The PDK used here is IHP SG13G2 with a modified .lib file: the timing, capacitance and power values were changed, while the .lef, .gds and wire RC files are unchanged. All results below are for the modified .lib, and differ from what the original PDK gives.

<file path="src/rtl/mem_copy_pkg.sv">
// Shared types for the memory copy/fill engine: FSM state encoding and the
// mode constants.
package mem_copy_pkg;

   typedef enum logic [1:0] {
      IDLE,
      READ,
      WRITE,
      FINISH
   } copy_state_t;

   localparam logic MODE_COPY = 1'b0;
   localparam logic MODE_FILL = 1'b1;

endpackage

</file>
<file path="src/rtl/mem_copy_engine.sv">
// Word-granular block move / block fill bus master. A copy alternates one READ and one
// WRITE cycle per word, memmove-safe. A fill issues back-to-back WRITE cycles.
module mem_copy_engine
   import mem_copy_pkg::*;
#(
   parameter int unsigned ADDR_W    = 32,
   parameter int unsigned DATA_W    = 32,
   parameter int unsigned MEM_DEPTH = 1024,
   parameter int unsigned LEN_W     = 11
) (
   input  logic              clk,
   input  logic              rst,
   input  logic              start,
   input  logic              mode,
   input  logic [ADDR_W-1:0] src_addr,
   input  logic [ADDR_W-1:0] dst_addr,
   input  logic [LEN_W-1:0]  length,
   input  logic [DATA_W-1:0] fill_value,
   output logic              busy,
   output logic              done,
   output logic              error,
   output logic [LEN_W-1:0]  words_done,
   output logic              mem_read,
   output logic              mem_write,
   output logic [ADDR_W-1:0] address,
   output logic [DATA_W-1:0] write_data,
   input  logic [DATA_W-1:0] read_data
);

   localparam int unsigned SUM_W = LEN_W + ADDR_W + 1;
   localparam logic [SUM_W-1:0] DEPTH_EXT = SUM_W'(MEM_DEPTH);

   copy_state_t       state;
   logic              mode_q;
   logic              desc_q;
   logic              err_q;
   logic [ADDR_W-1:0] src_ptr;
   logic [ADDR_W-1:0] dst_ptr;
   logic [LEN_W-1:0]  len_q;
   logic [DATA_W-1:0] fill_q;
   logic [DATA_W-1:0] buf_q;

   logic [SUM_W-1:0]  src_ext;
   logic [SUM_W-1:0]  dst_ext;
   logic [SUM_W-1:0]  src_end;
   logic [SUM_W-1:0]  dst_end;
   logic              range_bad;
   logic              go_desc;

   // Widened sums so a range near the top of the address space cannot wrap into "valid".
   always_comb begin
      src_ext   = SUM_W'(src_addr);
      dst_ext   = SUM_W'(dst_addr);
      src_end   = src_ext + SUM_W'(length);
      dst_end   = dst_ext + SUM_W'(length);
      range_bad = (dst_end > DEPTH_EXT) || ((mode == MODE_COPY) && (src_end > DEPTH_EXT));
      go_desc   = (mode == MODE_COPY) && (src_ext < dst_ext) && (dst_ext < src_end);
   end

   always_ff @(posedge clk or posedge rst) begin
      if (rst) begin
         state      <= IDLE;
         mode_q     <= MODE_COPY;
         desc_q     <= 1'b0;
         err_q      <= 1'b0;
         src_ptr    <= '0;
         dst_ptr    <= '0;
         len_q      <= '0;
         fill_q     <= '0;
         buf_q      <= '0;
         words_done <= '0;
      end else begin
         unique case (state)
            IDLE: begin
               if (start) begin
                  mode_q     <= mode;
                  len_q      <= length;
                  fill_q     <= fill_value;
                  desc_q     <= go_desc;
                  words_done <= '0;
                  err_q      <= 1'b0;
                  if (go_desc) begin
                     src_ptr <= src_addr + ADDR_W'(length) - ADDR_W'(1);
                     dst_ptr <= dst_addr + ADDR_W'(length) - ADDR_W'(1);
                  end else begin
                     src_ptr <= src_addr;
                     dst_ptr <= dst_addr;
                  end
                  if (length == '0) begin
                     state <= FINISH;
                  end else if (range_bad) begin
                     err_q <= 1'b1;
                     state <= FINISH;
                  end else if (mode == MODE_COPY) begin
                     state <= READ;
                  end else begin
                     state <= WRITE;
                  end
               end
            end
            READ: begin
               buf_q <= read_data;
               state <= WRITE;
            end
            WRITE: begin
               if (desc_q) begin
                  src_ptr <= src_ptr - ADDR_W'(1);
                  dst_ptr <= dst_ptr - ADDR_W'(1);
               end else begin
                  src_ptr <= src_ptr + ADDR_W'(1);
                  dst_ptr <= dst_ptr + ADDR_W'(1);
               end
               words_done <= words_done + LEN_W'(1);
               if (words_done == len_q - LEN_W'(1)) begin
                  state <= FINISH;
               end else if (mode_q == MODE_COPY) begin
                  state <= READ;
               end
            end
            FINISH: begin
               err_q <= 1'b0;
               state <= IDLE;
            end
            default: state <= IDLE;
         endcase
      end
   end

   // Moore decode: bus depends only on state and latched registers, never on start.
   always_comb begin
      busy       = (state != IDLE);
      done       = (state == FINISH);
      error      = (state == FINISH) && err_q;
      mem_read   = (state == READ);
      mem_write  = (state == WRITE);
      address    = '0;
      write_data = '0;
      if (state == READ) begin
         address = src_ptr;
      end else if (state == WRITE) begin
         address    = dst_ptr;
         write_data = (mode_q == MODE_FILL) ? fill_q : buf_q;
      end
   end

endmodule
</file>
<file path="config.mk">
export PLATFORM = ihp-sg13g2
export DESIGN_NAME = mem_copy_engine
export DESIGN_NICKNAME = d
export VERILOG_FILES = /design/src/rtl/mem_copy_pkg.sv /design/src/rtl/mem_copy_engine.sv
export SDC_FILE = /design/constraint.sdc
export NUM_CORES = 1
export LEC_CHECK = 0
export ABC_AREA = 0
export BUFFER_PORTS_ARGS = -buffer_cell sg13g2_buf_2
export CORE_ASPECT_RATIO = 0.8
export CORE_UTILIZATION = 35
export DETAILED_ROUTE_END_ITERATION = 8
export LIB_FILES = /design/modified/sg13g2_stdcell_typ_1p20V_25C.lib
export SYNTH_ARGS = -nofsm -noshare
export SYNTH_HDL_FRONTEND = slang
export SYNTH_SLANG_ARGS = --single-unit
</file>
<file path="constraint.sdc">
create_clock -name clk -period 8.8 [get_ports clk]
set_input_delay 0.44 -clock clk [delete_from_list [all_inputs] [get_ports clk]]
set_output_delay 0.44 -clock clk [all_outputs]
set_load 0.02 [all_outputs]
</file>
<file path="ihp-sg13g2_excerpts/config.mk">
# Some lines of ihp-sg13g2/config.mk
# A value set with ?= is a default, which the design's own settings replace.
export DONT_USE_CELLS += \
sg13g2_lgcp_1 \
sg13g2_sighold \
sg13g2_slgcp_1 \
sg13g2_dfrbp_2
export IO_PLACER_V ?= Metal2
export IO_PLACER_H ?= Metal3
export MIN_ROUTING_LAYER    ?= Metal2
export MAX_ROUTING_LAYER    ?= Metal5
</file>
<file path="ihp-sg13g2_excerpts/tech.lef">
# Some lines of ihp-sg13g2/lef/sg13g2_tech.lef
LAYER Metal2
  TYPE ROUTING ;
  DIRECTION VERTICAL ;
  PITCH 0.48 ;
  WIDTH 0.20 ;
END Metal2
LAYER Metal3
  TYPE ROUTING ;
  DIRECTION HORIZONTAL ;
  PITCH 0.42 ;
  WIDTH 0.20 ;
END Metal3
LAYER Metal4
  TYPE ROUTING ;
  DIRECTION VERTICAL ;
  PITCH 0.48 ;
  WIDTH 0.20 ;
END Metal4
LAYER Metal5
  TYPE ROUTING ;
  DIRECTION HORIZONTAL ;
  PITCH 0.42 ;
  WIDTH 0.20 ;
END Metal5
# Some lines of ihp-sg13g2/lef/sg13g2_stdcell.lef
SITE CoreSite
  CLASS CORE ;
  SIZE 0.48 BY 3.78 ;
END CoreSite
</file>
<file path="ihp-sg13g2_excerpts/setRC.tcl">
# Some lines of ihp-sg13g2/setRC.tcl
# Resistance in kohm and capacitance in pF, per um of wire. Final timing uses extracted values instead.
set_layer_rc -layer Metal2 -resistance 2.53519E-03 -capacitance 1.69121E-04
set_layer_rc -layer Metal3 -resistance 1.54329E-03 -capacitance 1.82832E-04
set_layer_rc -layer Metal4 -resistance 6.31424E-04 -capacitance 1.66454E-04
set_layer_rc -layer Metal5 -resistance 6.84051E-04 -capacitance 8.57431E-05
set_wire_rc -signal -resistance 2.07259E-03 -capacitance 1.73072E-04
set_wire_rc -clock -resistance 2.48603E-03 -capacitance 1.44812E-04
</file>
<file path="ihp-sg13g2_excerpts/modified/cells.lib">
/* Modified .lib (not the original IHP SG13G2 values) */
/* Excerpt of the modified library that the flow read. Cells: for some kinds of gate, the type with
   the most total area after synthesis of the first run. It also covers part of the worst setup path
   after layout of the first run. Some of that path's arcs have their delay table, with only the
   index points near the path's slews and loads. Further tables are examples, with their first few
   index points only. Everything else is left out. */
/* /design/modified/sg13g2_stdcell_typ_1p20V_25C.lib (modified) */
library (sg13g2_stdcell_typ_1p20V_25C) {
  delay_model : table_lookup;
  capacitive_load_unit (1,pf);
  leakage_power_unit : "1pW";
  time_unit : "1ns";
  voltage_unit : "1V";
  nom_voltage : 1.2;
  power_lut_template (POWER_7x7ds1) {
    variable_1 : input_transition_time;
    variable_2 : total_output_net_capacitance;
  }
  lu_table_template (TIMING_DELAY_7x7ds1) {
    variable_1 : input_net_transition;
    variable_2 : total_output_net_capacitance;
  }
  power_lut_template (passive_POWER_7x1ds1) {
    variable_1 : input_transition_time;
  }
  cell (sg13g2_a21oi_1) {
    area : 9.072;
    cell_leakage_power : 101.885;
    pin (Y) {
      direction : "output";
      function : "!((A1*A2)+B1)";
      max_capacitance : 0.3;
      timing () {
        related_pin : "A2";
        timing_sense : negative_unate;
        timing_type : combinational;
        cell_fall (TIMING_DELAY_7x7ds1) {
          index_1 ("0.174, 0.3294, 0.6408");
          index_2 ("0.039, 0.0648");
          values ( \
            "0.294316, 0.408638", \
            "0.359729, 0.481338", \
            "0.466811, 0.606362" \
          );
        }
      }
    }
    pin (A1) {
      direction : "input";
      capacitance : 0.00250155;
    }
    pin (A2) {
      direction : "input";
      capacitance : 0.00253108;
    }
    pin (B1) {
      direction : "input";
      capacitance : 0.00238898;
    }
  }
  cell (sg13g2_and2_1) {
    area : 9.072;
    cell_leakage_power : 107.336;
    pin (X) {
      direction : "output";
      function : "(A*B)";
      max_capacitance : 0.3;
      timing () {
        related_pin : "A";
        timing_sense : positive_unate;
        timing_type : combinational;
        cell_rise (TIMING_DELAY_7x7ds1) {
          index_1 ("0.0186, 0.0966");
          index_2 ("0.001, 0.0234");
          values ( \
            "0.052375, 0.106715", \
            "0.0778049, 0.132914" \
          );
        }
      }
    }
    pin (A) {
      direction : "input";
      capacitance : 0.00282224;
    }
    pin (B) {
      direction : "input";
      capacitance : 0.00281509;
    }
  }
  cell (sg13g2_buf_1) {
    area : 7.2576;
    cell_leakage_power : 80.5314;
    pin (X) {
      direction : "output";
      function : "A";
      max_capacitance : 0.3;
      timing () {
        related_pin : "A";
        timing_sense : positive_unate;
        timing_type : combinational;
        cell_rise (TIMING_DELAY_7x7ds1) {
          index_1 ("0.0186, 0.0966, 0.174");
          index_2 ("0.0234, 0.039");
          values ( \
            "0.132612, 0.182725", \
            "0.171612, 0.221806", \
            "0.196396, 0.246494" \
          );
        }
      }
      internal_power () {
        related_pin : "A";
        rise_power (POWER_7x7ds1) {
          index_1 ("0.0186, 0.0966");
          index_2 ("0.001, 0.0234");
          values ( \
            "0.00342865, 0.00367465", \
            "0.00326583, 0.00346747" \
          );
        }
      }
    }
    pin (A) {
      direction : "input";
      capacitance : 0.00255763;
    }
  }
  cell (sg13g2_dfrbpq_1) {
    area : 48.9888;
    cell_leakage_power : 265.468;
    pin (Q) {
      direction : "output";
      function : "IQ";
      max_capacitance : 0.3;
      timing () {
        related_pin : "CLK";
        timing_sense : non_unate;
        timing_type : rising_edge;
        cell_rise (TIMING_DELAY_7x7ds1) {
          index_1 ("0.0186, 0.0966, 0.174");
          index_2 ("0.001, 0.0234, 0.039");
          values ( \
            "0.114108, 0.161736, 0.193357", \
            "0.141535, 0.189582, 0.221288", \
            "0.160273, 0.208232, 0.23993" \
          );
        }
      }
    }
    pin (CLK) {
      direction : "input";
      capacitance : 0.00268659;
      internal_power () {
        rise_power (passive_POWER_7x1ds1) {
          index_1 ("0.0186, 0.0966, 0.174");
          values ( \
            "0.0102735, 0.00991427, 0.00993882" \
          );
        }
      }
    }
    pin (D) {
      direction : "input";
      capacitance : 0.00137703;
    }
    pin (RESET_B) {
      direction : "input";
      capacitance : 0.00493406;
    }
    ff (IQ,IQN) {
      clear : "RESET_B'";
      clocked_on : "CLK";
      next_state : "D";
    }
  }
  cell (sg13g2_inv_1) {
    area : 5.4432;
    cell_leakage_power : 30.8716;
    pin (Y) {
      direction : "output";
      function : "!(A)";
      max_capacitance : 0.3;
    }
    pin (A) {
      direction : "input";
      capacitance : 0.00240866;
    }
  }
  cell (sg13g2_inv_2) {
    area : 7.2576;
    pin (Y) {
      direction : "output";
      function : "!(A)";
      max_capacitance : 0.6;
      timing () {
        related_pin : "A";
        timing_sense : negative_unate;
        timing_type : combinational;
        cell_fall (TIMING_DELAY_7x7ds1) {
          index_1 ("0.0966, 0.174, 0.3294");
          index_2 ("0.001, 0.0468, 0.078");
          values ( \
            "0.0427726, 0.146561, 0.1938", \
            "0.0537028, 0.188987, 0.244515", \
            "0.067416, 0.252345, 0.323766" \
          );
        }
      }
    }
    pin (A) {
      direction : "input";
      capacitance : 0.0047669;
    }
  }
  cell (sg13g2_mux2_1) {
    area : 18.144;
    cell_leakage_power : 172.437;
    pin (X) {
      direction : "output";
      function : "(!S*A0)+(S*A1)";
      max_capacitance : 0.3;
      timing () {
        related_pin : "A0";
        timing_sense : positive_unate;
        timing_type : combinational;
        cell_rise (TIMING_DELAY_7x7ds1) {
          index_1 ("0.0186, 0.0966, 0.174");
          index_2 ("0.001, 0.0234");
          values ( \
            "0.0598771, 0.1134", \
            "0.0867929, 0.140568", \
            "0.105109, 0.159561" \
          );
        }
      }
    }
    pin (A0) {
      direction : "input";
      capacitance : 0.00255811;
    }
    pin (A1) {
      direction : "input";
      capacitance : 0.00265384;
    }
    pin (S) {
      direction : "input";
      capacitance : 0.00464629;
    }
  }
  cell (sg13g2_nand2_1) {
    area : 7.2576;
    cell_leakage_power : 58.4968;
    pin (Y) {
      direction : "output";
      function : "!(A*B)";
      max_capacitance : 0.3;
    }
    pin (A) {
      direction : "input";
      capacitance : 0.00236646;
    }
    pin (B) {
      direction : "input";
      capacitance : 0.00244206;
    }
  }
  cell (sg13g2_nand3_1) {
    area : 9.072;
    pin (Y) {
      direction : "output";
      function : "!(A*B*C)";
      max_capacitance : 0.3;
      timing () {
        related_pin : "B";
        timing_sense : negative_unate;
        timing_type : combinational;
        cell_fall (TIMING_DELAY_7x7ds1) {
          index_1 ("0.0186, 0.0966, 0.174");
          index_2 ("0.001, 0.0234");
          values ( \
            "0.0586463, 0.207507", \
            "0.087231, 0.245372", \
            "0.106081, 0.280072" \
          );
        }
      }
    }
    pin (A) {
      direction : "input";
      capacitance : 0.00236141;
    }
    pin (B) {
      direction : "input";
      capacitance : 0.00246778;
    }
    pin (C) {
      direction : "input";
      capacitance : 0.00244292;
    }
  }
  cell (sg13g2_nor2_1) {
    area : 7.2576;
    cell_leakage_power : 79.6066;
    pin (Y) {
      direction : "output";
      function : "!(A+B)";
      max_capacitance : 0.3;
    }
    pin (A) {
      direction : "input";
      capacitance : 0.00243254;
    }
    pin (B) {
      direction : "input";
      capacitance : 0.00233525;
    }
  }
  cell (sg13g2_nor3_2) {
    area : 16.3296;
    pin (Y) {
      direction : "output";
      function : "!(A+B+C)";
      max_capacitance : 0.6;
      timing () {
        related_pin : "A";
        timing_sense : negative_unate;
        timing_type : combinational;
        cell_rise (TIMING_DELAY_7x7ds1) {
          index_1 ("0.0186, 0.0966, 0.174");
          index_2 ("0.001, 0.0468");
          values ( \
            "0.0935593, 0.367847", \
            "0.127153, 0.404507", \
            "0.147098, 0.433635" \
          );
        }
      }
    }
    pin (A) {
      direction : "input";
      capacitance : 0.00460775;
    }
    pin (B) {
      direction : "input";
      capacitance : 0.00460144;
    }
    pin (C) {
      direction : "input";
      capacitance : 0.00445748;
    }
  }
  cell (sg13g2_o21ai_1) {
    area : 9.072;
    cell_leakage_power : 105.111;
    pin (Y) {
      direction : "output";
      function : "!((A1+A2)*B1)";
      max_capacitance : 0.3;
      timing () {
        related_pin : "A1";
        timing_sense : negative_unate;
        timing_type : combinational;
        cell_rise (TIMING_DELAY_7x7ds1) {
          index_1 ("0.0186, 0.0966, 0.174");
          index_2 ("0.001, 0.0234, 0.039");
          values ( \
            "0.051468, 0.172193, 0.254858", \
            "0.0734182, 0.197145, 0.280027", \
            "0.0876907, 0.218499, 0.301685" \
          );
        }
      }
      internal_power () {
        related_pin : "B1";
        rise_power (POWER_7x7ds1) {
          index_1 ("0.0186, 0.0966, 0.174");
          index_2 ("0.001, 0.0234, 0.039");
          values ( \
            "0.00132913, 0.00173218, 0.0017262", \
            "0.00120876, 0.00154695, 0.00157753", \
            "0.00132513, 0.00143342, 0.00154043" \
          );
        }
      }
    }
    pin (A1) {
      direction : "input";
      capacitance : 0.00296696;
    }
    pin (A2) {
      direction : "input";
      capacitance : 0.00293973;
    }
    pin (B1) {
      direction : "input";
      capacitance : 0.00282447;
    }
  }
  cell (sg13g2_or4_1) {
    area : 14.5152;
    cell_leakage_power : 115.421;
    pin (X) {
      direction : "output";
      function : "(A+B+C+D)";
      max_capacitance : 0.3;
      timing () {
        related_pin : "C";
        timing_sense : positive_unate;
        timing_type : combinational;
        cell_rise (TIMING_DELAY_7x7ds1) {
          index_1 ("0.0966, 0.174, 0.3294");
          index_2 ("0.001, 0.0234");
          values ( \
            "0.125378, 0.208009", \
            "0.157323, 0.241509", \
            "0.203307, 0.291041" \
          );
        }
      }
    }
    pin (A) {
      direction : "input";
      capacitance : 0.00261373;
    }
    pin (B) {
      direction : "input";
      capacitance : 0.00252212;
    }
    pin (C) {
      direction : "input";
      capacitance : 0.00248903;
    }
    pin (D) {
      direction : "input";
      capacitance : 0.00240611;
    }
  }
  cell (sg13g2_xnor2_1) {
    area : 14.5152;
    cell_leakage_power : 97.3835;
    pin (Y) {
      direction : "output";
      function : "!(A^B)";
      max_capacitance : 0.3;
      timing () {
        related_pin : "B";
        timing_sense : non_unate;
        timing_type : combinational;
        cell_rise (TIMING_DELAY_7x7ds1) {
          index_1 ("0.0966, 0.174, 0.3294");
          index_2 ("0.001, 0.0234");
          values ( \
            "0.0799654, 0.229196", \
            "0.0987783, 0.265527", \
            "0.12424, 0.329128" \
          );
        }
      }
    }
    pin (A) {
      direction : "input";
      capacitance : 0.00590288;
    }
    pin (B) {
      direction : "input";
      capacitance : 0.00534273;
    }
  }
}
</file>
The following results are with the modified .lib, not the original.
# Word level (Yosys, flattened, before mapping)

Index checks and enable logic that the tools add are counted.

Bitwise operators: 1
Magnitude comparators: 4
Add/subtract/negate cells: 12
Multiplexer cells: 26
Eq/ne operators: 6
Reductions and logical operators: 14

Operator list:

| kind                                                                     | number |
|---|---|
| 32-bit 2-to-1 mux                                                        | 11 |
| 32-bit one-hot mux with 2 select lines                                   | 2 |
| 32-bit by 1-bit subtractor with 32-bit output (second input constant)    | 4 |
| 32-bit by 11-bit adder with 33-bit output                                | 2 |
| 33-bit by 11-bit > comparator with 1-bit output (second input constant)  | 2 |
| 32-bit by 1-bit adder with 32-bit output (second input constant)         | 2 |
| 32-bit by 11-bit adder with 32-bit output                                | 2 |
| 32-bit by 33-bit less-than comparator with 1-bit output                  | 1 |
| 32-bit less-than comparator                                              | 1 |
| 11-bit one-hot mux with 2 select lines                                   | 1 |
| 2-bit 2-to-1 mux                                                         | 6 |
| 11-bit by 1-bit adder with 11-bit output (second input constant)         | 1 |
| 11-bit equality test                                                     | 1 |
| 11-bit logical NOT                                                       | 1 |
| 11-bit 2-to-1 mux                                                        | 1 |
| 11-bit by 1-bit subtractor with 11-bit output (second input constant)    | 1 |
| 2-bit one-hot mux with 4 select lines                                    | 1 |
| 2-bit AND reduction                                                      | 4 |
| 2-bit nonzero test                                                       | 3 |
| 2-bit equality test (second input constant)                              | 2 |
| 1-bit logical AND                                                        | 4 |
| 1-bit 2-to-1 mux                                                         | 3 |
| 3-bit by 2-bit inequality test with 1-bit output (second input constant) | 1 |
| 2-bit by 1-bit equality test with 1-bit output (second input constant)   | 1 |
| 5 further kinds                                                          | 5 |

Bits of input ports: 143
Word-level logic and storage cells: 73
Bits in registers: 155
Output and inout port bits: 80

# Depth between registers and ports, before layout

Gate-level depths: netlist of the first run.

Depth after elaboration: 8
Depth in mapped cells: 22
Depth with buffers taken out: 13

# Worst setup path after synthesis of the first run

Ideal clock, no wire load.

Kind: input port to flip-flop
Start: input port length[9]
End: register src_ptr[27]
Setup slack: 5.696 ns
Required time: 8.715 ns
Setup time: 0.085 ns
Cell stages on the path: 21
Path buffers: 8
Arrival time: 3.019 ns
Path through: buf_4 xor2_1 and4_2 nand2_2 buf_4 or4_1 buf_4 a21oi_2 buf_8 nor3_1 nor4_2 a21oi_1 nor4_2 nand4_1 buf_1 a21o_2 buf_8 buf_16 buf_16 or4_1 and3_1

Cells in the longest elaborated chain, start to end: 6
Elaborated cells on any way between the ends: 8
Classes of those cells: add/sub: 3; order compare: 1; mux: 3; reduce/logical: 1

Ends and longest elaborated chain:

| element                                                 | RTL line               | source |
|---|---|---|
| start, declared                                         | mem_copy_engine.sv:17  | `input logic [LEN_W-1:0] length,` |
| 32-bit by 11-bit adder with 33-bit output               | mem_copy_engine.sv:54  | `src_end = src_ext + SUM_W'(length);` |
| 32-bit by 33-bit less-than comparator with 1-bit output | mem_copy_engine.sv:57  | `go_desc = (mode == MODE_COPY) && (src_ext < dst_ext) && (dst_ext < src_end);` |
| 1-bit logical AND                                       | mem_copy_engine.sv:57  |  |
| 32-bit 2-to-1 mux *                                     | mem_copy_engine.sv:82  | `if (go_desc) begin` |
| 32-bit 2-to-1 mux *                                     | mem_copy_engine.sv:75  | `if (start) begin` |
| 32-bit one-hot mux with 2 select lines *                | mem_copy_engine.sv:73  | `unique case (state)` |
| end signal, assigned                                    | mem_copy_engine.sv:83  | `src_ptr <= src_addr + ADDR_W'(length) - ADDR_W'(1);` |
| end signal, assigned                                    | mem_copy_engine.sv:86  | `src_ptr <= src_addr;` |
| end signal, assigned                                    | mem_copy_engine.sv:107 | `src_ptr <= src_ptr - ADDR_W'(1);` |
| end, declared                                           | mem_copy_engine.sv:37  | `logic [ADDR_W-1:0] src_ptr;` |

Mark *: on every way between the ends. The rest lies on a longest branch, timed or not. The select of a mux whose other input is x is not followed.
A chain may end at the register's enable or synchronous reset.

# Final worst setup path of the first run

Start: input port length[3]
End: register dst_ptr[31]

Cells in the longest elaborated chain, start to end: 6
Elaborated cells on any way between the ends: 8
Classes of those cells: add/sub: 3; order compare: 1; mux: 3; reduce/logical: 1

Ends and longest elaborated chain:

| element                                                 | RTL line               | source |
|---|---|---|
| 32-bit by 11-bit adder with 33-bit output               | mem_copy_engine.sv:54  |  |
| 32-bit by 33-bit less-than comparator with 1-bit output | mem_copy_engine.sv:57  |  |
| 1-bit logical AND                                       | mem_copy_engine.sv:57  |  |
| 32-bit 2-to-1 mux *                                     | mem_copy_engine.sv:82  |  |
| 32-bit 2-to-1 mux *                                     | mem_copy_engine.sv:75  |  |
| 32-bit one-hot mux with 2 select lines *                | mem_copy_engine.sv:73  |  |
| end signal, assigned                                    | mem_copy_engine.sv:84  | `dst_ptr <= dst_addr + ADDR_W'(length) - ADDR_W'(1);` |
| end signal, assigned                                    | mem_copy_engine.sv:87  | `dst_ptr <= dst_addr;` |
| end signal, assigned                                    | mem_copy_engine.sv:108 | `dst_ptr <= dst_ptr - ADDR_W'(1);` |
| end, declared                                           | mem_copy_engine.sv:38  | `logic [ADDR_W-1:0] dst_ptr;` |

Marks and branches as above.

# Use of the excerpt's cells after synthesis of the first run

Cells by type:

| cell type        | number | area of all instances (µm²) |
|---|---|---|
| dfrbpq_1         | 155    | 7,593.3 |
| o21ai_1          | 233    | 2,113.8 |
| buf_1            | 260    | 1,887.0 |
| mux2_1           | 93     | 1,687.4 |
| nor2_1           | 232    | 1,683.8 |
| a21oi_1          | 167    | 1,515.0 |
| nand2_1          | 192    | 1,393.5 |
| xnor2_1          | 80     | 1,161.2 |
| nand3_1          | 115    | 1,043.3 |
| or4_1            | 63     | 914.5 |
| and2_1           | 80     | 725.8 |
| inv_1            | 133    | 723.9 |
| nor3_2           | 5      | 81.6 |
| inv_2            | 1      | 7.3 |
| other types (24) | 758    | 8,877.2 |
| all cells        | 2,567  | 31,408.4 |

# Worst setup path after layout of the first run, arc by arc

Loads are pin plus wire capacitance. Wire resistance can move a delay away from a plain table lookup.

Kind: input port to flip-flop
Arrival at the input port: 0.4400 ns

Arc by arc:

| cell type | pins    | edge in and out | wire delay to the input (ns) | input transition (ns) | fanout | output load (pF) | cell delay (ns) | arrival at the output (ns) |
|---|---|---|---|---|---|---|---|---|
| buf_2     | A to X  | rise to rise    | 0.0000                       | 0.0001                | 6      | 0.0261           | 0.0980          | 0.5380 |
| buf_1     | A to X  | rise to rise    | 0.0002                       | 0.0713                | 7      | 0.0359           | 0.1987          | 0.7370 |
| inv_2     | A to Y  | rise to fall    | 0.0004                       | 0.1744                | 2      | 0.0067           | 0.0707          | 0.8080 |
| a221oi_1  | A1 to Y | fall to rise    | 0.0000                       | 0.0499                | 3      | 0.0121           | 0.2330          | 1.0410 |
| a21oi_1   | A2 to Y | rise to fall    | 0.0002                       | 0.2263                | 7      | 0.0435           | 0.3358          | 1.3770 |
| or4_1     | B to X  | fall to fall    | 0.0018                       | 0.2909                | 6      | 0.0377           | 0.4622          | 1.8410 |
| a21oi_2   | A1 to Y | fall to rise    | 0.0012                       | 0.1810                | 6      | 0.0283           | 0.1879          | 2.0300 |
| xnor2_1   | B to Y  | rise to rise    | 0.0003                       | 0.1741                | 3      | 0.0114           | 0.1760          | 2.2062 |
| or2_1     | B to X  | rise to rise    | 0.0001                       | 0.1466                | 1      | 0.0032           | 0.1304          | 2.3367 |
| nand3_1   | B to Y  | rise to fall    | 0.0000                       | 0.0345                | 2      | 0.0093           | 0.1205          | 2.4572 |
| or4_1     | B to X  | fall to fall    | 0.0001                       | 0.1117                | 1      | 0.0052           | 0.2785          | 2.7358 |
| nor3_2    | A to Y  | fall to rise    | 0.0000                       | 0.0587                | 4      | 0.0151           | 0.1954          | 2.9312 |
| a21o_2    | A1 to X | rise to rise    | 0.0002                       | 0.1763                | 5      | 0.0224           | 0.2019          | 3.1333 |
| buf_1     | A to X  | rise to rise    | 0.0004                       | 0.0682                | 7      | 0.0311           | 0.1818          | 3.3156 |
| buf_1     | A to X  | rise to rise    | 0.0005                       | 0.1524                | 7      | 0.0278           | 0.2034          | 3.5195 |
| buf_1     | A to X  | rise to rise    | 0.0004                       | 0.1378                | 6      | 0.0248           | 0.1892          | 3.7091 |
| buf_1     | A to X  | rise to rise    | 0.0004                       | 0.1241                | 6      | 0.0261           | 0.1888          | 3.8983 |
| buf_1     | A to X  | rise to rise    | 0.0003                       | 0.1297                | 7      | 0.0293           | 0.2008          | 4.0994 |
| or4_1     | C to X  | rise to rise    | 0.0005                       | 0.1444                | 1      | 0.0032           | 0.1533          | 4.2532 |
| nand4_1   | B to Y  | rise to fall    | 0.0000                       | 0.0376                | 1      | 0.0048           | 0.1192          | 4.3724 |

Arrival time: 4.3725 ns
Required time: 9.0401 ns
Setup slack: 4.6676 ns

The following results are with the modified .lib, not the original.
==> results of run 1 <==
routing by layer:
metal / global-route usage [%] / vias to the layer above
Metal5: 0.0698 / -
Metal4: 0.295 / 29
Metal3: 17.2 / 934
Metal2: 22.6 / 9211
Metal1: - / 9349
worst max-delay path, stage by stage:
cell      delay (ns)
buf_2           0.10
buf_1           0.20
inv_2           0.07
a221oi_1        0.23
a21oi_1         0.34
or4_1           0.46
a21oi_2         0.19
xnor2_1         0.18
or2_1           0.13
nand3_1         0.12
or4_1           0.28
nor3_2          0.20
a21o_2          0.20
buf_1           0.18
buf_1           0.20
buf_1           0.19
buf_1           0.19
buf_1           0.20
or4_1           0.15
nand4_1         0.12
registers in the layout (all words and copies together) (netlist names), 2 cells and up:
name	cells
state	2
dst_ptr	32
len_q	11
fill_q	32
buf_q	32
src_ptr	32
words_done	11
through the flow:
stage               total power [mW]  util (%)  cell area [um2]  worst slack [ns]
floorplan                       1.24         -            31400              5.16
global placement                1.33      36.1            32000              4.56
detailed placement              1.34      36.1            32000              4.37
CTS                             2.15      38.7            34300              4.77
global route                    2.23      38.7            34300              4.39
finish                          2.15      38.7            34300              4.67
cell type report:
type / count / area, um2 / area share [%]
Inverter: 134 / 731 / 2.13
Timing Repair Buffer: 453 / 3690 / 10.8
Multi-Input combinational cell: 1939 / 20000 / 58.3
Clock buffer: 54 / 2270 / 6.62
Sequential cell: 155 / 7590 / 22.2
worst min-delay path by stage:
stage	cells after the start	endpoint	slack, ns
2_1_floorplan	2	len_q[3]	0.21
3_3_place_gp	1	fill_q[27]	0.22
3_5_place_dp	1	fill_q[10]	0.22
4_1_cts	2	buf_q[25]	0.17
5_1_grt	2	fill_q[27]	0.20
6_report	1	fill_q[10]	0.23
power by group through the flow:
stage / Sequential [mW] / Combinational (mW) / Clock, mW
6_report: 0.969 / 0.373 / 0.809
3_3_place_gp: 0.972 / 0.355 / 0
4_1_cts: 0.968 / 0.367 / 0.813
3_5_place_dp: 0.974 / 0.364 / 0
5_1_grt: 0.974 / 0.411 / 0.847
2_1_floorplan: 0.956 / 0.283 / 0
cell usage in the layout (no fill, tap or decap), types with 2 or more instances in the layout:
| master | count |
|---|---|
| dfrbpq_1 | 155 |
| buf_2 | 227 |
| and3_1 | 25 |
| nand4_1 | 47 |
| nor3_1 | 102 |
| xor2_1 | 35 |
| nand3_1 | 115 |
| nor4_2 | 10 |
| mux2_1 | 93 |
| buf_1 | 231 |
| a221oi_1 | 52 |
| nor3_2 | 5 |
| a22oi_1 | 114 |
| nand2_2 | 2 |
| nand3b_1 | 17 |
| a21oi_2 | 4 |
| nor2_1 | 232 |
| buf_16 | 49 |
| a21oi_1 | 167 |
| or3_1 | 15 |
| nor4_1 | 36 |
| nand2_1 | 192 |
| nor2b_1 | 30 |
| xnor2_1 | 80 |
| and4_1 | 20 |
| o21ai_1 | 233 |
| or4_1 | 63 |
| nand2b_1 | 81 |
| and2_1 | 80 |
| a21o_1 | 49 |
| or2_1 | 36 |
| inv_1 | 133 |
| nor2_2 | 2 |
cell families (layout without fill, tap and decap cells):
kind of cell	after synthesis	after routing	share of synthesized area [%]
xor gates and xnor gates	115	115	5.31
DFF	155	155	24.2
muxes	93	93	5.37
buffers and inverters	473	641	12.2
and+or+nand+nor	1111	1111	32.8
AOI/OAI and AO/OA	620	620	20.1
==> metrics.csv, run 1 <==
stage;metric;value;unit
sta;Achievable Freq;242;MHz
finish;FILL cells;5769;
pwr;Comb pwr share;17.3;%
die;TAP cells;0;
pwr;P_int;1.55;mW
drt;Metal2 wire length;40.0;mm
sta;Fin. Hold Viols;0;
global_route;number of global-route vias before repair;18900;
logic_synthesis;Netlist Area Pre-Place;0.0314;mm2
sta;max-fanout violation count;1;
logic_synthesis;top post-synthesis cells by count;buf_1, o21ai_1, nor2_1;
global_route;antenna violations before repair;0;
cts;H-tree levels;5;
place;gp weighted congestion;0.517;
cts;CTS tree;done;
outcome;failing checks;max-fanout violations;
global_route;overall routing resource usage;9.94;%
sta;Final Skew;0.0102;ns
sta;final period utilization;47.0;%
drt;DRT iter0 DRCs;1688;
place;DP Cell Count;2681;
worst_setup_path;Setup crit start;length[3];
drt;Via density;7.14;
drt;post-route ant nets;0;
worst_setup_path;Worst Path Required;9.04;ns
die;core area;0.0885;mm2
outcome;status;finished with violations;
min_path;hold crit path type;reg -> reg;
worst_setup_path;crit end category;flip-flop;
sta;Slew @ Worst Pin;0.760;ns
worst_setup_path;startpoint types;primary input;
worst_setup_path;CP Class;in -> reg;
die;die area;0.112;mm2
die;die height;303;um
die;Die X;370;um
pwr;Clk pwr share;37.6;%
logic_synthesis;most frequent cell after synthesis;buf_1;
sta;setup TNS;0;ns
logic_synthesis;Post-Syn Nets;2710;
logic_synthesis;Yosys cell types;38;
pwr;Pwr Density;62.8;mW/mm2
worst_setup_path;worst r2r src;src_ptr[4];
drt;First-pass DRT Iterations;5;
worst_setup_path;critical path peak fanout;7;
pwr;Sw Ratio;27.6;%
drt;Routed wire per std cell;32.6;um
finish;post-route insts no fill;2735;
cts;clk slew on worst S/H paths;0.03;ns
sta;RSZ-0062 raised after global routing;false;
place;# port buffers;222;
logic_synthesis;main area contributors after synthesis;dfrbpq_1, o21ai_1, buf_1, mux2_1, nor2_1;
worst_setup_path;crit path to;dst_ptr[31];
global_route;GR Overflow Total;0;
die;initial core utilization;35.5;%
logic_synthesis;Mapped Cells;2567;
pwr;static leakage;2000;nW
die;I/O pin count;223;
logic_synthesis;Main synth FF type;dfrbpq_1;
pwr;Psw;0.594;mW
worst_setup_path;FF-to-FF path depth;13;
global_route;first-pass GRT wire length;133;mm
drt;drt drc;0;
min_path;Hold Path Origin;fill_q[10];
die;Cell Rows;70;
run;maxcap violations;0;
sta;Slew Limit Fails;0;
logic_synthesis;synthesis-stage register bit count;155;
finish;proportion of layout cells with a drive suffix above 1;11.0;%
pwr;Max IR drop VDD;1.13;mV
sta;endpoints failing setup;0;
finish;antenna cell count;0;
worst_setup_path;crit path DAT;4.37;ns
drt;Metal3 WL;43.3;mm
cts;# Post-CTS Setup Buffers;0;
cts;hold buffers post-CTS;0;
logic_synthesis;mean area per synthesized cell;12.2;um2
cts;number of buffers created by CTS;49;
worst_setup_path;reg-to-reg slack, setup;6.06;ns
cts;post_cts resized;0;
sta;Tmin final;4.13;ns
pwr;Reg power frac;45.1;%
sta;slew margin rel.;69.7;%
global_route;largest net degree at the start of global routing;17;
logic_synthesis;Synth area leader;dfrbpq_1;
finish;nets;2875;
logic_synthesis;Yosys warnings;1;
sta;WHS;0.229;ns
drt;top routing layer in use;Metal5;
drt;final wirelength;89.2;mm
finish;area delta synth->final;9.05;%
place;Detail Placement HPWL;74.6;mm
cts;clk root buf;buf_16;
worst_setup_path;Worst R2R End;src_ptr[31];
drt;Via Count;19500;
drt;Metal4 wire length;5.56;mm
cts;Clock Latency Late Sink;0.36;ns
cts;clk sinks;155;
cts;clock buffer depth;3;
logic_synthesis;register area share after synthesis;24.2;%
logic_synthesis;post-synth top area share;24.2;%
Note: power is estimated with default switching activity, not from simulation.
==> inputs of run 2 (changes only) <==
- ABC_AREA: 0 -> 1
- clock period: 8.8 -> 4.2 ns (I/O delays scaled with it)
The following results are with the modified .lib, not the original.
==> metrics.csv, run 2 <==
stage;metric;value;unit;change
outcome;status;finished with violations;;
outcome;failing checks;max-fanout violations;;
finish;antenna cell count;0;;unchanged
pwr;Pwr Density;119;mW/mm2;+90%
logic_synthesis;Post-Syn Nets;2764;;+2.0%
worst_setup_path;Bufs and invs on worst path;5;;-3
worst_setup_path;Setup crit start;length[0];;
worst_setup_path;reg-to-reg slack, setup;0.93;ns;-5.13 ns
logic_synthesis;Synth area leader;dfrbpq_1;;
cts;# Post-CTS Setup Buffers;0;;unchanged
global_route;largest net degree at the start of global routing;17;;unchanged
worst_setup_path;Worst path max stage delay;0.23;ns;-0.23 ns
worst_setup_path;startpoint types;primary input;;
logic_synthesis;Netlist Area Pre-Place;0.0296;mm2;-5.9%
drt;Routed wire per std cell;26.2;um;-20%
die;core area;0.0834;mm2;-5.8%
cts;H-tree levels;5;;unchanged
sta;endpoints failing setup;0;;unchanged
place;# port buffers;222;;unchanged
die;die height;295;um;-2.7%
finish;nets;3015;;+4.9%
place;DP Cell Count;2797;;+4.3%
finish;most common cell after layout, fill and taps aside;o21ai_1;;
logic_synthesis;post-synth top area share;25.7;%;+1.5 points
worst_setup_path;CP Class;in -> reg;;
pwr;static leakage;1850;nW;-7.7%
worst_setup_path;FF-to-FF path depth;28;;+15
drt;First-pass DRT Iterations;5;;unchanged
global_route;antenna violations before repair;0;;unchanged
min_path;Hold Path Origin;read_data[5];;
worst_setup_path;crit path DAT;3.66;ns;-0.71 ns
place;gp weighted congestion;0.512;;-0.99%
sta;Fin. Hold Viols;0;;unchanged
sta;Slew Limit Fails;0;;unchanged
drt;Via density;5.89;;-17%
sta;slew margin rel.;77.3;%;+7.7 points
sta;max-fanout violation count;1;;unchanged
logic_synthesis;top post-synthesis cells by count;o21ai_1, inv_1, nor2_1;;
cts;clk root buf;buf_16;;
finish;proportion of layout cells with a drive suffix above 1;13.0;%;+1.9 points
logic_synthesis;Yosys cell types;34;;-11%
worst_setup_path;Worst R2R End;dst_ptr[30];;
cts;CTS tree;done;;
finish;FILL cells;5503;;-4.6%
cts;number of buffers created by CTS;49;;unchanged
sta;final period utilization;81.0;%;
place;dpl ws;0.485;ns;-3.88 ns
logic_synthesis;main area contributors after synthesis;dfrbpq_1, o21ai_1, nor2_1, nand2_1, inv_1;;
logic_synthesis;mean area per synthesized cell;11.3;um2;-7.8%
worst_setup_path;critical path peak fanout;7;;unchanged
sta;RSZ-0062 raised after global routing;false;;
drt;Metal3 WL;41.1;mm;-5.0%
sta;Achievable Freq;294;MHz;
min_path;Worst Hold Depth;2;;+1
finish;most frequent cells in the layout;o21ai_1, inv_1, nor2_1, nand2_1, buf_2;;
drt;final wirelength;75.2;mm;-16%
die;die area;0.106;mm2;-5.3%
worst_setup_path;slowest CP cell;o21ai_1;;
finish;area delta synth->final;13.0;%;
sta;final worst setup slack;0.796;ns;-3.87 ns
drt;Metal2 wire length;32.3;mm;-19%
drt;DRT iter0 DRCs;868;;-49%
finish;post-route insts no fill;2875;;+5.1%
place;Detail Placement HPWL;62.7;mm;-16%
min_path;hold worst-path end;buf_q[5];;
sta;setup TNS;0;ns;unchanged
logic_synthesis;register area share after synthesis;25.7;%;+1.5 points
sta;Final Skew;0.00767;ns;-0.00249 ns
run;maxcap violations;0;;unchanged
logic_synthesis;Main synth FF type;dfrbpq_1;;
drt;drt drc;0;;unchanged
die;Die X;360;um;-2.7%
worst_setup_path;crit end category;flip-flop;;
drt;Via Count;16900;;-13%
cts;clock buffer depth;3;;unchanged
worst_setup_path;worst r2r src;desc_q;;
drt;top routing layer in use;Metal4;;
sta;WHS;0.0220;ns;-0.207 ns
drt;post-route ant nets;0;;unchanged
die;Cell Rows;68;;-2.9%
die;I/O pin count;223;;unchanged
pwr;Max IR drop VDD;5.48;mV;+390%
cts;Clock Latency Late Sink;0.35;ns;about the same
drt;Metal4 wire length;1.81;mm;-68%
global_route;GR Overflow Total;0;;unchanged
finish;Register Area;0.00759;mm2;unchanged
logic_synthesis;Yosys warnings;1;;unchanged
logic_synthesis;Mapped Cells;2621;;+2.1%
global_route;number of global-route vias before repair;17400;;-7.6%
global_route;overall routing resource usage;9.08;%;-0.86 points
finish;multi-input gate area in the final layout;0.0179;mm2;-10%
worst_setup_path;Top delay family on crit path;simple AND/OR/NAND/NOR gates;;
min_path;hold crit path type;in -> reg;;
die;initial core utilization;35.4;%;-0.047 points
logic_synthesis;synthesis-stage register bit count;155;;unchanged
sta;Slew @ Worst Pin;0.568;ns;-0.192 ns
sta;Tmin final;3.40;ns;
pwr;Tot Pwr;3.98;mW;+85%
worst_setup_path;most frequent CP cell;nand2_2;;
worst_setup_path;Worst Path Required;4.46;ns;-4.58 ns
logic_synthesis;most frequent cell after synthesis;o21ai_1;;
global_route;first-pass GRT wire length;113;mm;-15%
cts;clk sinks;155;;unchanged
cts;clk slew on worst S/H paths;0.03;ns;about the same
die;TAP cells;0;;unchanged
## run 2: worst max path at each step
stage,end,slack (ns),cells after the start
floorplan,buf_q[0],0.79,1
global placement,src_ptr[17],0.57,32
detailed placement,src_ptr[17],0.49,32
CTS,src_ptr[17],0.85,32
global route,src_ptr[17],0.44,32
finish,src_ptr[17],0.80,32
## run 2: power by group
group          total [mW]  switching (mW)  internal, mW
combinational       0.527           0.336         0.190
clock                1.68           0.656          1.03
sequential           1.77         0.00495          1.76
## run 2: timing repair
item                                   in CTS  in global routing
resized for setup                           0                  0
hold buffers                               19                  5
endpoints found under the hold margin      19                  5
## run 2: cells by family (layout without fill, tap and decap cells)
kind of cell	Yosys count	in the layout	synth area share, %
xor+xnor	201	201	9.87
buf+inv	576	830	13.8
compound gates	725	725	23.1
flops	155	155	25.7
mux	41	41	2.52
simple gates	923	923	25.0
## run 2: worst reg2reg max path: cells and delay by family (launching register included)
| family | cells | stage delay [ns] |
|---|---|---|
| AND/OR/NAND/NOR | 15 | 1.38 |
| AO/OA/AOI/OAI | 11 | 1.26 |
| buffers and inverters | 2 | 0.36 |
| flip-flops | 1 | 0.20 |
## run 2: layout make-up
type,count,area share (%)
clock buffers,54,6.79
inverters,378,6.27
multi-input cells,1890,53.5
flip-flops and latches,155,22.7
repair buffers,398,10.7
## run 2: per-stage QoR
stage               util, %  cell area [um2]
finish                 40.0            33400
CTS                    39.9            33300
global placement       36.9            30700
detailed placement     36.9            30700
global route           40.0            33400
floorplan                 -            29600
## run 2: layer usage
metal,global-route usage (%),vias up
Metal1,-,8978
Metal2,18.3,7678
Metal3,17.9,281
Metal4,0,0
Metal5,0,-
==> inputs of run 3 (changes only) <==
- clock period: 4.2 -> 3.5 ns (I/O delays scaled with it)
The following results are with the modified .lib, not the original.
==> metrics.csv, run 3 (synthesis gave the netlist of run 2 again) <==
stage;metric;value;unit;change
drt;top routing layer in use;Metal5;;
drt;Via Count;17300;;+2.0%
drt;final wirelength;77.5;mm;+3.1%
die;TAP cells;0;;unchanged
cts;H-tree levels;5;;unchanged
drt;Metal3 WL;41.4;mm;+0.67%
pwr;Max IR drop VDD;14.0;mV;+160%
place;gp weighted congestion;0.508;;-0.80%
die;core area;0.0834;mm2;unchanged
drt;Routed wire per std cell;26.4;um;+1.0%
sta;Tmin final;3.14;ns;
sta;endpoints failing setup;0;;unchanged
finish;nets;3073;;+1.9%
finish;most common cell after layout, fill and taps aside;o21ai_1;;
drt;Metal4 wire length;2.20;mm;+22%
cts;Clock Latency Late Sink;0.36;ns;about the same
finish;Final Util;41.1;%;+1.0 points
cts;clk sinks;155;;unchanged
die;Cell Rows;68;;unchanged
sta;Achievable Freq;318;MHz;
outcome;status;finished with violations;;
sta;slew margin rel.;77.9;%;+0.51 points
global_route;first-pass GRT wire length;117;mm;+2.9%
worst_setup_path;worst r2r src;desc_q;;
global_route;overall routing resource usage;9.34;%;+0.26 points
sta;Final Skew;0.00986;ns;+0.00219 ns
sta;Slew Limit Fails;0;;unchanged
worst_setup_path;crit end category;flip-flop;;
die;initial core utilization;35.4;%;unchanged
sta;final period utilization;89.7;%;
pwr;Pwr Density;140;mW/mm2;+18%
place;Detail Placement HPWL;63.2;mm;+0.90%
die;die area;0.106;mm2;unchanged
sta;WHS;0.0586;ns;+0.0366 ns
sta;final worst setup slack;0.360;ns;-0.437 ns
worst_setup_path;reg-to-reg slack, setup;0.36;ns;-0.57 ns
place;placed cell area;0.0309;mm2;+0.50%
worst_setup_path;crit path DAT;3.41;ns;-0.25 ns
sta;Fin. Hold Viols;0;;unchanged
outcome;failing checks;max-fanout violations;;
finish;antenna cell count;0;;unchanged
worst_setup_path;FF-to-FF path depth;21;;-25%
die;Die X;360;um;unchanged
die;die height;295;um;unchanged
min_path;hold worst-path end;len_q[3];;
place;dpl ws;0.125;ns;-0.360 ns
sta;setup TNS;0;ns;unchanged
drt;Metal2 wire length;33.9;mm;+5.1%
die;I/O pin count;223;;unchanged
finish;post-route insts no fill;2933;;+2.0%
place;DP Cell Count;2813;;+0.57%
min_path;Worst Hold Depth;3;;+1
drt;Via density;5.89;;about the same
drt;post-route ant nets;0;;unchanged
finish;most frequent cells in the layout;o21ai_1, inv_1, nor2_1, nand2_1, buf_2;;
worst_setup_path;critical path peak fanout;8;;+1
pwr;Tot Pwr;4.81;mW;+21%
worst_setup_path;Worst R2R End;dst_ptr[31];;
cts;CTS tree;done;;
global_route;largest net degree at the start of global routing;17;;unchanged
finish;area delta synth->final;15.9;%;
place;# port buffers;222;;unchanged
cts;clk slew on worst S/H paths;0.02;ns;about the same
pwr;static leakage;1830;nW;-0.78%
finish;proportion of layout cells with a drive suffix above 1;13.2;%;+0.19 points
worst_setup_path;Worst Path Required;3.77;ns;-0.69 ns
worst_setup_path;CP Class;reg -> reg;;
sta;Slew @ Worst Pin;0.555;ns;-0.0129 ns
cts;clock buffer depth;3;;unchanged
drt;First-pass DRT Iterations;5;;unchanged
sta;max-fanout violation count;1;;unchanged
min_path;Hold Path Origin;length[3];;
global_route;GR Overflow Total;0;;unchanged
drt;DRT iter0 DRCs;918;;+5.8%
worst_setup_path;startpoint types;flip-flop;;
cts;number of buffers created by CTS;49;;unchanged
global_route;number of global-route vias before repair;17700;;+1.8%
drt;drt drc;0;;unchanged
global_route;antenna violations before repair;0;;unchanged
cts;clk root buf;buf_16;;
run;maxcap violations;0;;unchanged
finish;design area;0.0342;mm2;+2.5%
min_path;hold crit path type;in -> reg;;
[run 3: cell types whose count changed in the layout (fill, tap and decap cells not counted), sizes merged]
cell / change
buf: +18
dlygate4sd3: +40
[run 3: where the power goes]
part / internal [mW] / switching (mW) / total (mW)
logic: 0.246 / 0.415 / 0.661
registers: 2.12 / 0.00568 / 2.12
clock network: 1.23 / 0.793 / 2.03
total: 3.59 / 1.21 / 4.81
[run 3: repair_timing]
item,CTS,global route
setup buffers,0,2
hold buffers,64,0
gates resized for setup,0,9
hold endpoints to repair,64,0
setup endpoints to repair,0,3
[run 3: worst max-delay path by stage]
stage	startpoint	to	slack (ns)	cells past startpoint
floorplan	rst	buf_q[0]	0.13	1
global placement	length[0]	state[1]	0.11	23
detailed placement	length[0]	src_ptr[0]	0.13	29
CTS	desc_q	dst_ptr[30]	0.30	26
global route	desc_q	dst_ptr[30]	-0.001	27
finish	desc_q	dst_ptr[31]	0.36	21
[run 3: worst max-delay path, stage by stage (launching register included)]
cell and delay (ns):
dfrbpq_1 0.20, buf_2 0.18, buf_2 0.16, buf_1 0.25, buf_2 0.23, buf_1 0.24
buf_1 0.25, buf_1 0.26, xor2_1 0.21, and2_1 0.10, nand2b_1 0.06, o21ai_1 0.11
inv_1 0.07, o21ai_1 0.12, nand3_1 0.16, nand2_1 0.09, nand2_1 0.07, nand2_1 0.05
a21oi_1 0.07, and2_1 0.08, o21ai_1 0.03, and2_1 0.07
[run 3: cell type report]
type	count	area, um2
fillers	5412	49200
multi-input cells	1890	17900
flip-flops and latches	155	7590
repair buffers	456	4400
clock buffers	54	2270
inverters	378	2100
[run 3: layer usage]
layer	vias up	GRT usage, %
Metal3	319	18.0
Metal2	7846	19.1
Metal5	-	0
Metal1	9101	-
Metal4	2	0.204
